## config.mk

```make
export PLATFORM = ihp-sg13g2
export DESIGN_NAME = tube_tdc_array
export DESIGN_NICKNAME = d
export VERILOG_FILES = /design/src/rtl/tube_tdc_array.sv
export SDC_FILE = /design/constraint.sdc
export NUM_CORES = 1
export LEC_CHECK = 0
export ABC_AREA = 1
export BUFFER_PORTS_ARGS = -buffer_cell sg13g2_buf_2
export CAP_MARGIN = 20
export CORE_ASPECT_RATIO = 2
export CORE_MARGIN = 20
export CORE_UTILIZATION = 26
export DETAILED_ROUTE_END_ITERATION = 16
export HOLD_SLACK_MARGIN = 0.15
export PLACE_DENSITY_LB_ADDON = 0.08
export SYNTH_ARGS = -nofsm -noshare
export SYNTH_HDL_FRONTEND = slang
export SYNTH_SLANG_ARGS = --single-unit
export TNS_END_PERCENT = 5
```

## constraint.sdc

```tcl
create_clock -name clk -period 3.4 [get_ports clk]
set_input_delay 0.17 -clock clk [delete_from_list [all_inputs] [get_ports clk]]
set_output_delay 0.17 -clock clk [all_outputs]
set_load 0.03 [all_outputs]
```

## src/rtl/tube_tdc_array.sv

```systemverilog
// Multi-channel drift-time counter: per tube, clk cycles from gate open to first hit (with look-back), saturating.
// Latency: tube_in reaches hit detection LOOKBACK cycles later; readout word presented the cycle after gate closes.
// Backpressure: out_data/out_valid held stable while out_ready=0; one word per cycle at full throughput.
//
// Ports:
//   clk, clr         system clock, asynchronous active-high reset
//   tube_in[NCH]     raw tube discriminator levels (synchronous to clk)
//   gate_en          measurement window level
//   out_data         readout word {ch_idx, hit, cnt}, 0 when out_valid=0
//   out_valid/ready  readout stream handshake
//   busy             high whenever the block is not IDLE
//   missed_gate      one-cycle pulse when gate_en rises during READOUT
//
// Build option: define TUBE_TDC_EDGE_EN to register hits on the rising edge of the
// delayed tube level instead of on the level itself.
module tube_tdc_array #(
    parameter int NCH      = 8,
    parameter int CH_W     = 3,
    parameter int CNT_W    = 8,
    parameter int LOOKBACK = 8
) (
    input  logic                  clk,
    input  logic                  clr,
    input  logic [NCH-1:0]        tube_in,
    input  logic                  gate_en,
    output logic [CH_W+CNT_W:0]   out_data,
    output logic                  out_valid,
    input  logic                  out_ready,
    output logic                  busy,
    output logic                  missed_gate
);

    localparam logic [1:0] S_IDLE = 2'd0;
    localparam logic [1:0] S_MEAS = 2'd1;
    localparam logic [1:0] S_READ = 2'd2;

    localparam logic [CNT_W-1:0] CNT_MAX  = '1;
    localparam logic [CH_W-1:0]  LAST_IDX = CH_W'(NCH - 1);

    logic [1:0]       r_state;
    logic [NCH-1:0]   r_dly [LOOKBACK];     // r_dly[0] is the most recent sample
    logic [CNT_W-1:0] r_cnt [NCH];
    logic [NCH-1:0]   r_hit;
    logic [CH_W-1:0]  r_idx;
    logic             r_gate_prev;
    logic             r_missed;

    logic [NCH-1:0]   w_dly;
    logic [NCH-1:0]   w_hit_cond;

    assign w_dly = r_dly[LOOKBACK-1];

    // Delay line runs in every state so the look-back window is already
    // populated when the gate opens.
    always_ff @(posedge clk or posedge clr) begin
        if (clr) begin
            for (int i = 0; i < LOOKBACK; i++) begin
                r_dly[i] <= '0;
            end
        end else begin
            r_dly[0] <= tube_in;
            for (int i = 1; i < LOOKBACK; i++) begin
                r_dly[i] <= r_dly[i-1];
            end
        end
    end

`ifdef TUBE_TDC_EDGE_EN
    logic [NCH-1:0] r_dly_prev;

    always_ff @(posedge clk or posedge clr) begin
        if (clr) begin
            r_dly_prev <= '0;
        end else begin
            r_dly_prev <= w_dly;
        end
    end

    // A tube that was already high before the window never produces an edge.
    assign w_hit_cond = w_dly & ~r_dly_prev;
`else
    assign w_hit_cond = w_dly;
`endif

    always_ff @(posedge clk or posedge clr) begin
        if (clr) begin
            r_state <= S_IDLE;
            r_hit   <= '0;
            r_idx   <= '0;
            for (int ch = 0; ch < NCH; ch++) begin
                r_cnt[ch] <= '0;
            end
        end else begin
            case (r_state)
                S_IDLE: begin
                    if (gate_en) begin
                        r_hit <= '0;
                        for (int ch = 0; ch < NCH; ch++) begin
                            r_cnt[ch] <= '0;
                        end
                        r_state <= S_MEAS;
                    end
                end
                S_MEAS: begin
                    if (gate_en) begin
                        for (int ch = 0; ch < NCH; ch++) begin
                            // Only the first hit in a window is kept; the count
                            // freezes on the hit cycle itself.
                            if (!r_hit[ch]) begin
                                if (w_hit_cond[ch]) begin
                                    r_hit[ch] <= 1'b1;
                                end else if (r_cnt[ch] != CNT_MAX) begin
                                    r_cnt[ch] <= r_cnt[ch] + CNT_W'(1);
                                end
                            end
                        end
                    end else begin
                        r_idx   <= '0;
                        r_state <= S_READ;
                    end
                end
                S_READ: begin
                    if (out_ready) begin
                        if (r_idx == LAST_IDX) begin
                            r_idx   <= '0;
                            r_state <= S_IDLE;
                        end else begin
                            r_idx <= r_idx + CH_W'(1);
                        end
                    end
                end
                default: begin
                    r_state <= S_IDLE;
                end
            endcase
        end
    end

    // Gate edge tracking is independent of state; only READOUT reports it.
    always_ff @(posedge clk or posedge clr) begin
        if (clr) begin
            r_gate_prev <= 1'b0;
            r_missed    <= 1'b0;
        end else begin
            r_gate_prev <= gate_en;
            r_missed    <= (r_state == S_READ) && gate_en && !r_gate_prev;
        end
    end

    assign out_valid   = (r_state == S_READ);
    assign out_data    = out_valid ? {r_idx, r_hit[r_idx], r_cnt[r_idx]} : '0;
    assign busy        = (r_state != S_IDLE);
    assign missed_gate = r_missed;

endmodule

```

==> results of run 1 <==
[final cells by class]
class	count	area, sq um	share of cell area (%)
clock inverters	15	81.6	0.545
repair buffers	101	880	5.87
flip-flops and latches	143	7010	46.7
inverters	59	328	2.19
clock buffers	49	2220	14.8
multi-input cells	522	4470	29.8
[cell usage in the layout (no fill, tap or decap)]
| cell | instances |
|---|---|
| sg13g2_dfrbpq_1 | 143 |
| sg13g2_a221oi_1 | 1 |
| sg13g2_nand4_1 | 8 |
| sg13g2_buf_2 | 26 |
| sg13g2_nor2b_1 | 6 |
| sg13g2_a21oi_1 | 54 |
| sg13g2_or2_1 | 7 |
| sg13g2_nand2_1 | 157 |
| sg13g2_buf_16 | 49 |
| sg13g2_inv_4 | 1 |
| sg13g2_dlygate4sd3_1 | 11 |
| sg13g2_nand3_1 | 77 |
| sg13g2_nor3_2 | 8 |
| sg13g2_nor2_1 | 81 |
| sg13g2_and3_1 | 1 |
| sg13g2_nand2b_1 | 6 |
| sg13g2_nand2_2 | 22 |
| sg13g2_and2_1 | 2 |
| sg13g2_nor3_1 | 48 |
| sg13g2_inv_2 | 1 |
| sg13g2_o21ai_1 | 24 |
| sg13g2_a21o_1 | 3 |
| sg13g2_buf_1 | 64 |
| sg13g2_inv_1 | 72 |
| sg13g2_a22oi_1 | 17 |
[stage by stage]
step	total power [uW]	area (sq um)
floorplan	3180	12100
global placement	3450	12500
detailed placement	3440	12500
CTS	6310	15000
global route	6510	15000
finish	6250	15000
[critical path, cell delays in order, from the launching register on]
cell and delay, ns:
sg13g2_dfrbpq_1 0.26, sg13g2_inv_1 0.07, sg13g2_nor2_1 0.18, sg13g2_buf_1 0.23, sg13g2_a22oi_1 0.13, sg13g2_a21o_1 0.13, sg13g2_a21oi_1 0.17, sg13g2_buf_2 0.18
[state kept, by name, summed over array words and instances, names as in the netlist]
signal,flops
missed_gate,1
r_idx,3
w_dly,8
r_state,2
r_dly,56
r_cnt,64
r_hit,8
r_gate_prev,1
[metal layers]
layer   global-route usage [%]  share of wire [%]  up-vias
Metal2                    14.6                 60     2560
Metal4                   0.641                3.3        0
Metal3                    7.38                 37       71
Metal1                       -                  -     2879
Metal5                       0                  0        -
[cell families (layout without fill, tap and decap cells)]
| group | Yosys count | in the layout | share of synthesized area, % |
|---|---|---|---|
| buffers and inverters | 90 | 224 | 5.46 |
| and+or+nand+nor | 423 | 423 | 29.0 |
| DFF | 143 | 143 | 57.7 |
| AOI/OAI and AO/OA | 99 | 99 | 7.79 |
[power breakdown]
part,switching (uW),total [uW],internal [uW]
clock,735,2830,2100
combinational,577,802,225
sequential,121,2620,2500
[worst max-delay path by stage]
stage	endpoint	slack, ns	from
floorplan	missed_gate$_DFF_PP0_	0.58	clr
detailed placement	r_cnt[34]$_DFFE_PP0P_	1.83	r_cnt[32]$_DFFE_PP0P_
finish	out_data[3]	1.59	r_idx[1]$_DFFE_PP0P_
CTS	out_data[3]	1.50	r_state[1]$_DFFE_PP0P_
global placement	out_data[3]	1.81	r_state[1]$_DFFE_PP0P_
global route	out_data[3]	1.39	r_state[1]$_DFFE_PP0P_
[what timing repair did]
| item | CTS | global route |
|---|---|---|
| setup endpoints to repair | 0 | 0 |
| hold buffers | 11 | 0 |
| endpoints found under the hold margin | 15 | 0 |
==> results.sh, run 1 <==
export IMPL_run_status="finished with violations"
export IMPL_failed_checks="max-fanout violations"
export IMPL_timing_setup_tns_ns=0
export IMPL_rsz0062_at_grt="false"
export IMPL_fillCellCount=3024
export IMPL_drtPass1Iterations=4
export IMPL_worst_path_fanout_max=8
export IMPL_floorplan_tapcells=0
export IMPL_worst_skew_pair_late_latency_ns=0.29
export IMPL_synth_main_ff_cell="sg13g2_dfrbpq_1"
export IMPL_dieHeight_um=346
export IMPL_power_density_mw_per_mm2=417
export IMPL_min_period_over_period_pct=53.2
export IMPL_yosys_cell_count_top_type="sg13g2_nand2_1"
export IMPL_finalWorstSetupSlack_ns=1.59
export IMPL_min_delay_path_depth=0
export IMPL_finClkSkew_ns=0.00826
export IMPL_insertedDiodeCount=0
export IMPL_metal4_wirelength_um=865
export IMPL_area_added_between_synthesis_and_finish_pct=23.5
export IMPL_grt_pass1_vias=5557
export IMPL_number_of_antenna_violations_at_the_first_check_in_global_routing=0
export IMPL_req_time_crit_path_ns=3.23
export IMPL_wl_um=25900
export IMPL_cts_resized=0
export IMPL_wl_metal2_um=15400
export IMPL_wl_per_cell_um=29.1
export IMPL_total_grt_usage_pct=5.44
export IMPL_grt_pass1_wl_um=39900
export IMPL_timing_fmax_mhz=553
export IMPL_number_of_max_fanout_violations_in_the_final_report=1
export IMPL_synthCells=755
export IMPL_worst_slew_pin_slew_ns=0.281
export IMPL_cp_arrival_ns=1.64
export IMPL_static_leakage_power_uw=2.03
export IMPL_detail_route_antenna_nets=0
export IMPL_detail_route_iter0_violations=244
export IMPL_clock_sinks=143
export IMPL_hold_worst_slack_ns=0.186
export IMPL_worst_r2r_setup_slack_ns=1.82
export IMPL_worst_r2r_endpoint="r_cnt[35]$_DFFE_PP0P_"
export IMPL_ff2ff_path_depth=8
export IMPL_path_class="reg -> out"
export IMPL_postSynthAreaPerCell_sq_um=16.1
export IMPL_critical_path_endpoint_type="output pin"
export IMPL_finish_net_count=888
export IMPL_gp_routability_congestion=0.482
export IMPL_netlist_area_leader_share_pct=57.7
export IMPL_dieArea_sq_mm=0.0666
export IMPL_preCtsSetupSlack_ns=1.83
export IMPL_io_pins=27
export IMPL_hold_path_endpoint="r_dly[32]$_DFF_PP0_"
export IMPL_cts_tree="built"
export IMPL_synth_yosys_seq_area_share_pct=57.7
export IMPL_postCtsSetupBuffers=0
export IMPL_port_buffer_count=26
export IMPL_cts_buffers_inserted=49
export IMPL_timing_hold_worst_start="r_dly[40]$_DFF_PP0_"
export IMPL_vdd_ir_drop_worst_uv=4680
export IMPL_postSynthRegisterBits=143
export IMPL_synthTopCellsByCount="sg13g2_nand2_1 (157), sg13g2_dfrbpq_1 (143), sg13g2_nor2_1 (81)"
export IMPL_start_util_pct=26.4
export IMPL_route_metal3_wl_um=9610
export IMPL_place_hpwl_um=19600
export IMPL_core_sq_mm=0.0460
export IMPL_finalWorstPathRequiredPeriod_ns=1.81
export IMPL_synthesis_yosys_warnings=1
export IMPL_holdCritPathClass="reg -> reg"
export IMPL_finalHoldViolCount=0
export IMPL_worstSetupStartpointType="flop"
export IMPL_dr_total_vias=5510
export IMPL_clk_root_buffer_cell="sg13g2_buf_16"
export IMPL_timing_max_transition_violations_final=0
export IMPL_h_tree_depth=5
export IMPL_mappedNetlistArea_sq_mm=0.0121
export IMPL_detail_route_drc_violations=0
export IMPL_placement_rows=80
export IMPL_grt_start_max_net_pins=17
export IMPL_placed_cells_incl_taps=814
export IMPL_post_route_cells_drive_above_1_share_pct=12.0
export IMPL_synth_nets=767
export IMPL_detail_routed_via_count_per_cell=6.20
export IMPL_slew_limit_headroom_pct=88.8
export IMPL_chipWidth_um=193
export IMPL_drv_max_cap_violation_count=0
export IMPL_worst_r2r_startpoint="r_cnt[32]$_DFFE_PP0P_"
export IMPL_cts_max_path_buffers=3
export IMPL_fin_cells=889
export IMPL_cts_reportedPaths_clkPinSlew_ns=0.02
export IMPL_final_core_utilization_pct=32.6
export IMPL_grt_overflow_total=0
export IMPL_synthDominantAreaCellType="sg13g2_dfrbpq_1"
export IMPL_synthTopCellsByArea="sg13g2_dfrbpq_1 (58%), sg13g2_nand2_1 (9.4%), sg13g2_nand3_1 (5.8%)"
export IMPL_setup_violations=0
export IMPL_synth_distinct_cells=24
Note: power is estimated with default switching activity, not from simulation.
==> run 2: changes to the inputs <==
clock period = 1.9 ns   (was 3.4 ns; I/O delays follow)
==> results.sh, run 2 (synthesis gave the netlist of run 1 again) <==
export IMPL_timing_critical_path_cells="inv_1, nor2_1, inv_1, nor2_1, inv_2, a21oi_1, or2_1, buf_2"
export IMPL_totalPowerFinal_uw=11200
export IMPL_gp_routability_congestion=0.483
export IMPL_largest_register_ff_count=64
export IMPL_total_grt_usage_pct=5.53
export IMPL_critical_path_endpoint_type="output pin"
export IMPL_port_buffer_count=26
export IMPL_biggest_register="r_cnt"
export IMPL_path_buf_inv=4
export IMPL_h_tree_depth=5
export IMPL_finClkSkew_ns=0.0119
export IMPL_req_time_crit_path_ns=1.80
export IMPL_area_added_between_synthesis_and_finish_pct=24.1
export IMPL_worst_slew_pin_slew_ns=0.322
export IMPL_detail_route_iter0_violations=262
export IMPL_layout_commonest_cell="sg13g2_nand2_1"
export IMPL_run_status="finished with violations"
export IMPL_failed_checks="max-fanout violations"
export IMPL_detail_routed_via_count_per_cell=6.17
export IMPL_detail_route_antenna_nets=0
export IMPL_insertedDiodeCount=0
export IMPL_cts_buffers_inserted=49
export IMPL_dr_total_vias=5541
export IMPL_wl_per_cell_um=29.3
export IMPL_slowest_delay_ns=0.20
export IMPL_static_leakage_power_uw=2.03
export IMPL_finish_net_count=897
export IMPL_worst_path_max_delay_cell="sg13g2_dfrbpq_1"
export IMPL_cp_arrival_ns=1.59
export IMPL_timing_critical_path_from="r_state[1]$_DFFE_PP0P_"
export IMPL_postCtsSetupBuffers=0
export IMPL_timing_max_transition_violations_final=0
export IMPL_ff2ff_path_depth=8
export IMPL_final_cell_mix="sg13g2_nand2_1 (157), sg13g2_dfrbpq_1 (143), sg13g2_nor2_1 (80), sg13g2_nand3_1 (77)"
export IMPL_cts_reportedPaths_clkPinSlew_ns=0.02
export IMPL_post_route_cells_drive_above_1_share_pct=12.6
export IMPL_number_of_antenna_violations_at_the_first_check_in_global_routing=0
export IMPL_io_pins=27
export IMPL_timing_fmax_mhz=592
export IMPL_grt_pass1_wl_um=40000
export IMPL_clock_sinks=143
export IMPL_vdd_ir_drop_worst_uv=11900
export IMPL_cts_tree="built"
export IMPL_grt_overflow_total=0
export IMPL_clk_root_buffer_cell="sg13g2_buf_16"
export IMPL_min_period_over_period_pct=88.9
export IMPL_power_density_mw_per_mm2=743
export IMPL_floorplan_tapcells=0
export IMPL_placement_rows=80
export IMPL_holdCritPathClass="reg -> reg"
export IMPL_wl_um=26300
export IMPL_timing_hold_worst_start="r_dly[22]$_DFF_PP0_"
export IMPL_rsz0062_at_grt="false"
export IMPL_timing_setup_tns_ns=0
export IMPL_chipWidth_um=193
export IMPL_number_of_max_fanout_violations_in_the_final_report=1
export IMPL_slew_limit_headroom_pct=87.2
export IMPL_dieArea_sq_mm=0.0666
export IMPL_grt_pass1_vias=5597
export IMPL_worstSetupStartpointType="flop"
export IMPL_drv_max_cap_violation_count=0
export IMPL_detail_route_drc_violations=0
export IMPL_drtPass1Iterations=4
export IMPL_finalHoldViolCount=0
export IMPL_worst_r2r_startpoint="r_cnt[16]$_DFFE_PP0P_"
export IMPL_min_delay_path_depth=0
export IMPL_worst_path_fanout_max=8
export IMPL_cts_max_path_buffers=3
export IMPL_largestRegisters="r_cnt: 64 flops, r_dly: 56 flops"
export IMPL_dieHeight_um=346
export IMPL_critical_path_depth=8
export IMPL_finalWorstPathRequiredPeriod_ns=1.69
export IMPL_start_util_pct=26.4
export IMPL_worst_skew_pair_late_latency_ns=0.29
export IMPL_path_class="reg -> out"
export IMPL_setup_violations=0
export IMPL_path_delay_family="buffers and inverters"
export IMPL_place_hpwl_um=19900
export IMPL_core_sq_mm=0.0460
export IMPL_grt_start_max_net_pins=17
==> run 2: cell type report <==
class | instances | area, sq um
repair buffers | 110 | 951
fillers | 3003 | 31000
flip-flops and latches | 143 | 7010
clock inverters | 15 | 81.6
clock buffers | 49 | 2220
inverters | 59 | 332
multi-input cells | 522 | 4470
==> run 2: power breakdown <==
group | total (uW) | switching (uW) | internal, uW
clock | 5060 | 1300 | 3750
combinational | 1440 | 1030 | 415
sequential | 4690 | 221 | 4470
==> run 2: final timing paths <==
check / end / slack [ns]
min in group asynchronous: r_dly[9]$_DFF_PP0_ / 0.47
max reg2reg: r_cnt[21]$_DFFE_PP0P_ / 0.52
min reg2reg: r_dly[14]$_DFF_PP0_ / 0.19
min: r_dly[14]$_DFF_PP0_ / 0.19
max: out_data[5] / 0.21
max in group asynchronous: r_cnt[20]$_DFFE_PP0P_ / 0.83
==> run 2: timing repair <==
| item | in CTS | in global routing |
|---|---|---|
| setup endpoints to repair | 0 | 6 |
| gates resized for setup | 0 | 2 |
| hold buffers | 11 | 0 |
| endpoints found under the hold margin | 17 | 0 |
==> run 2: routing by layer <==
metal / vias to the layer above / wire [um] / track usage (%)
Metal5: - / 0 / 0
Metal4: 0 / 611 / 0.0200
Metal3: 112 / 10100 / 7.53
Metal2: 2529 / 15600 / 15.4
Metal1: 2900 / - / -
==> run 2: through the flow <==
step / instances / cell area (sq um) / setup WS (ns) / utilization (%) / hold WS (ns)
after detailed placement: 823 / 12600 / 0.441 / 27.3 / 0.184
after global placement: 823 / 12600 / 0.398 / 27.3 / 0.186
after CTS: 898 / 15100 / 0.111 / 32.7 / 0.189
after global routing: 898 / 15100 / 0.0203 / 32.7 / 0.180
final: 898 / 15100 / 0.211 / 32.7 / 0.186
after floorplan: 755 / 12100 / 0.351 / - / 0.127
==> run 3: changes to the inputs <==
CELL_PAD_IN_SITES_DETAIL_PLACEMENT = 0   (was not set)
CELL_PAD_IN_SITES_GLOBAL_PLACEMENT = 1   (was not set)
==> results.sh, run 3 (synthesis gave the netlist of run 1 again) <==
export IMPL_worst_path_most_repeated_cell="sg13g2_inv_1"
export IMPL_number_of_max_fanout_violations_in_the_final_report=1
export IMPL_detail_route_iter0_violations=339
export IMPL_place_hpwl_um=21100
export IMPL_holdCritPathClass="reg -> reg"
export IMPL_cts_reportedPaths_clkPinSlew_ns=0.02
export IMPL_drv_max_cap_violation_count=0
export IMPL_core_sq_mm=0.0460
export IMPL_biggest_register="r_cnt"
export IMPL_start_util_pct=26.4
export IMPL_h_tree_depth=5
export IMPL_total_grt_usage_pct=5.76
export IMPL_internal_power_uw=8640
export IMPL_worstSetupStartpointType="flop"
export IMPL_floorplan_tapcells=0
export IMPL_timing_fmax_mhz=613
export IMPL_wl_per_cell_um=30.6
export IMPL_dieArea_sq_mm=0.0666
export IMPL_insertedDiodeCount=0
export IMPL_largestRegisters="r_cnt: 64 flops, r_dly: 56 flops"
export IMPL_gp_routability_congestion=0.480
export IMPL_failed_checks="max-fanout violations"
export IMPL_power_frac_comb_pct=12.9
export IMPL_req_time_crit_path_ns=1.80
export IMPL_worst_slew_pin_slew_ns=0.302
export IMPL_post_route_cells_drive_above_1_share_pct=12.9
export IMPL_dieHeight_um=346
export IMPL_detail_routed_via_count_per_cell=6.14
export IMPL_cts_buffers_inserted=49
export IMPL_grt_start_max_net_pins=17
export IMPL_clk_root_buffer_cell="sg13g2_buf_16"
export IMPL_slew_limit_headroom_pct=88.0
export IMPL_postCtsSetupBuffers=0
export IMPL_worst_path_fanout_max=8
export IMPL_clock_group_share_of_total_power_pct=45.2
export IMPL_min_period_over_period_pct=85.9
export IMPL_chipWidth_um=193
export IMPL_switching_power_uw=2570
export IMPL_detail_route_drc_violations=0
export IMPL_timing_setup_tns_ns=0
export IMPL_area_added_between_synthesis_and_finish_pct=24.1
export IMPL_finalHoldViolCount=0
export IMPL_preCtsSetupSlack_ns=0.419
export IMPL_port_buffer_count=26
export IMPL_path_delay_family="buffers and inverters"
export IMPL_setup_violations=0
export IMPL_dr_total_vias=5509
export IMPL_worst_path_max_delay_cell="sg13g2_dfrbpq_1"
export IMPL_cts_max_path_buffers=3
export IMPL_detail_route_antenna_nets=0
export IMPL_path_buf_inv=4
export IMPL_finalWorstSetupSlack_ns=0.267
export IMPL_clock_sinks=143
export IMPL_wl_um=27500
export IMPL_cts_tree="built"
export IMPL_swShare_pct=22.9
export IMPL_cp_arrival_ns=1.54
export IMPL_timing_critical_path_cells="inv_1, nor2_1, inv_1, nor2_1, inv_1, a21oi_1, or2_1, buf_2"
export IMPL_finish_net_count=896
export IMPL_path_class="reg -> out"
export IMPL_run_status="finished with violations"
export IMPL_seqPwrFrac_pct=41.9
export IMPL_number_of_antenna_violations_at_the_first_check_in_global_routing=0
export IMPL_largest_register_ff_count=64
export IMPL_power_density_mw_per_mm2=744
export IMPL_vdd_ir_drop_worst_uv=9300
export IMPL_grt_pass1_vias=5464
export IMPL_final_core_utilization_pct=32.7
export IMPL_fillCellCount=2987
export IMPL_grt_overflow_total=0
export IMPL_static_leakage_power_uw=2.03
export IMPL_final_cell_mix="sg13g2_nand2_1 (157), sg13g2_dfrbpq_1 (143), sg13g2_nor2_1 (80), sg13g2_nand3_1 (77), sg13g2_inv_1 (70)"
export IMPL_slowest_delay_ns=0.20
export IMPL_critical_path_endpoint_type="output pin"
export IMPL_layout_commonest_cell="sg13g2_nand2_1"
export IMPL_timing_max_transition_violations_final=0
export IMPL_finalWorstPathRequiredPeriod_ns=1.63
export IMPL_io_pins=27
export IMPL_placement_rows=80
export IMPL_totalPowerFinal_uw=11200
export IMPL_worst_skew_pair_late_latency_ns=0.30
export IMPL_drtPass1Iterations=4
export IMPL_grt_pass1_wl_um=41000
export IMPL_finClkSkew_ns=0.0177
export IMPL_rsz0062_at_grt="false"
## run 3: area by class of cell
cell class | instances | area (sq um) | share of cell area (%)
Sequential cell | 143 | 7010 | 46.5
Multi-Input combinational cell | 522 | 4470 | 29.7
Clock inverter | 15 | 81.6 | 0.542
Clock buffer | 49 | 2220 | 14.8
Timing Repair Buffer | 109 | 949 | 6.30
Inverter | 59 | 332 | 2.20
## run 3: metrics by stage
stage / area, sq um / hold slack, ns / std cells
2_1_floorplan: 12100 / 0.127 / 755
6_report: 15100 / 0.187 / 897
5_1_grt: 15100 / 0.172 / 897
3_3_place_gp: 12600 / 0.185 / 822
3_5_place_dp: 12600 / 0.184 / 822
4_1_cts: 15100 / 0.173 / 897
## run 3: power groups by stage
| stage | clock network, uW | registers, uW | logic (uW) |
|---|---|---|---|
| 2_1_floorplan | 0 | 4600 | 1070 |
| 4_1_cts | 5140 | 4700 | 1470 |
| 5_1_grt | 5290 | 4740 | 1630 |
| 3_3_place_gp | 0 | 4730 | 1450 |
| 3_5_place_dp | 0 | 4730 | 1450 |
| 6_report | 5070 | 4700 | 1440 |
## run 3: metal layers
metal | part of all wire, % | GRT usage [%] | up-vias | routed length (um)
Metal2 | 60 | 16.3 | 2492 | 16500
Metal1 | - | - | 2891 | -
Metal4 | 3.7 | 0.167 | 4 | 1020
Metal5 | 0.12 | 0 | - | 33
Metal3 | 36 | 7.52 | 122 | 9920
## run 3: repair_timing
item                                    CTS  global route
hold buffers                             11             0
endpoints found under the hold margin    15             0
endpoints found under the setup margin    0             5
resized for setup                         0             2
## run 3: final timing paths
kind,from,end,slack [ns],depth (start not counted)
min,r_dly[26]$_DFF_PP0_,r_dly[18]$_DFF_PP0_,0.19,0
max,r_state[1]$_DFFE_PP0P_,out_data[8],0.27,8
min reg2reg,r_dly[26]$_DFF_PP0_,r_dly[18]$_DFF_PP0_,0.19,0
max in group asynchronous,clr,r_dly[45]$_DFF_PP0_,0.84,6
min in group asynchronous,clr,r_dly[16]$_DFF_PP0_,0.56,4
max reg2reg,r_cnt[56]$_DFFE_PP0P_,r_cnt[60]$_DFFE_PP0P_,0.51,7
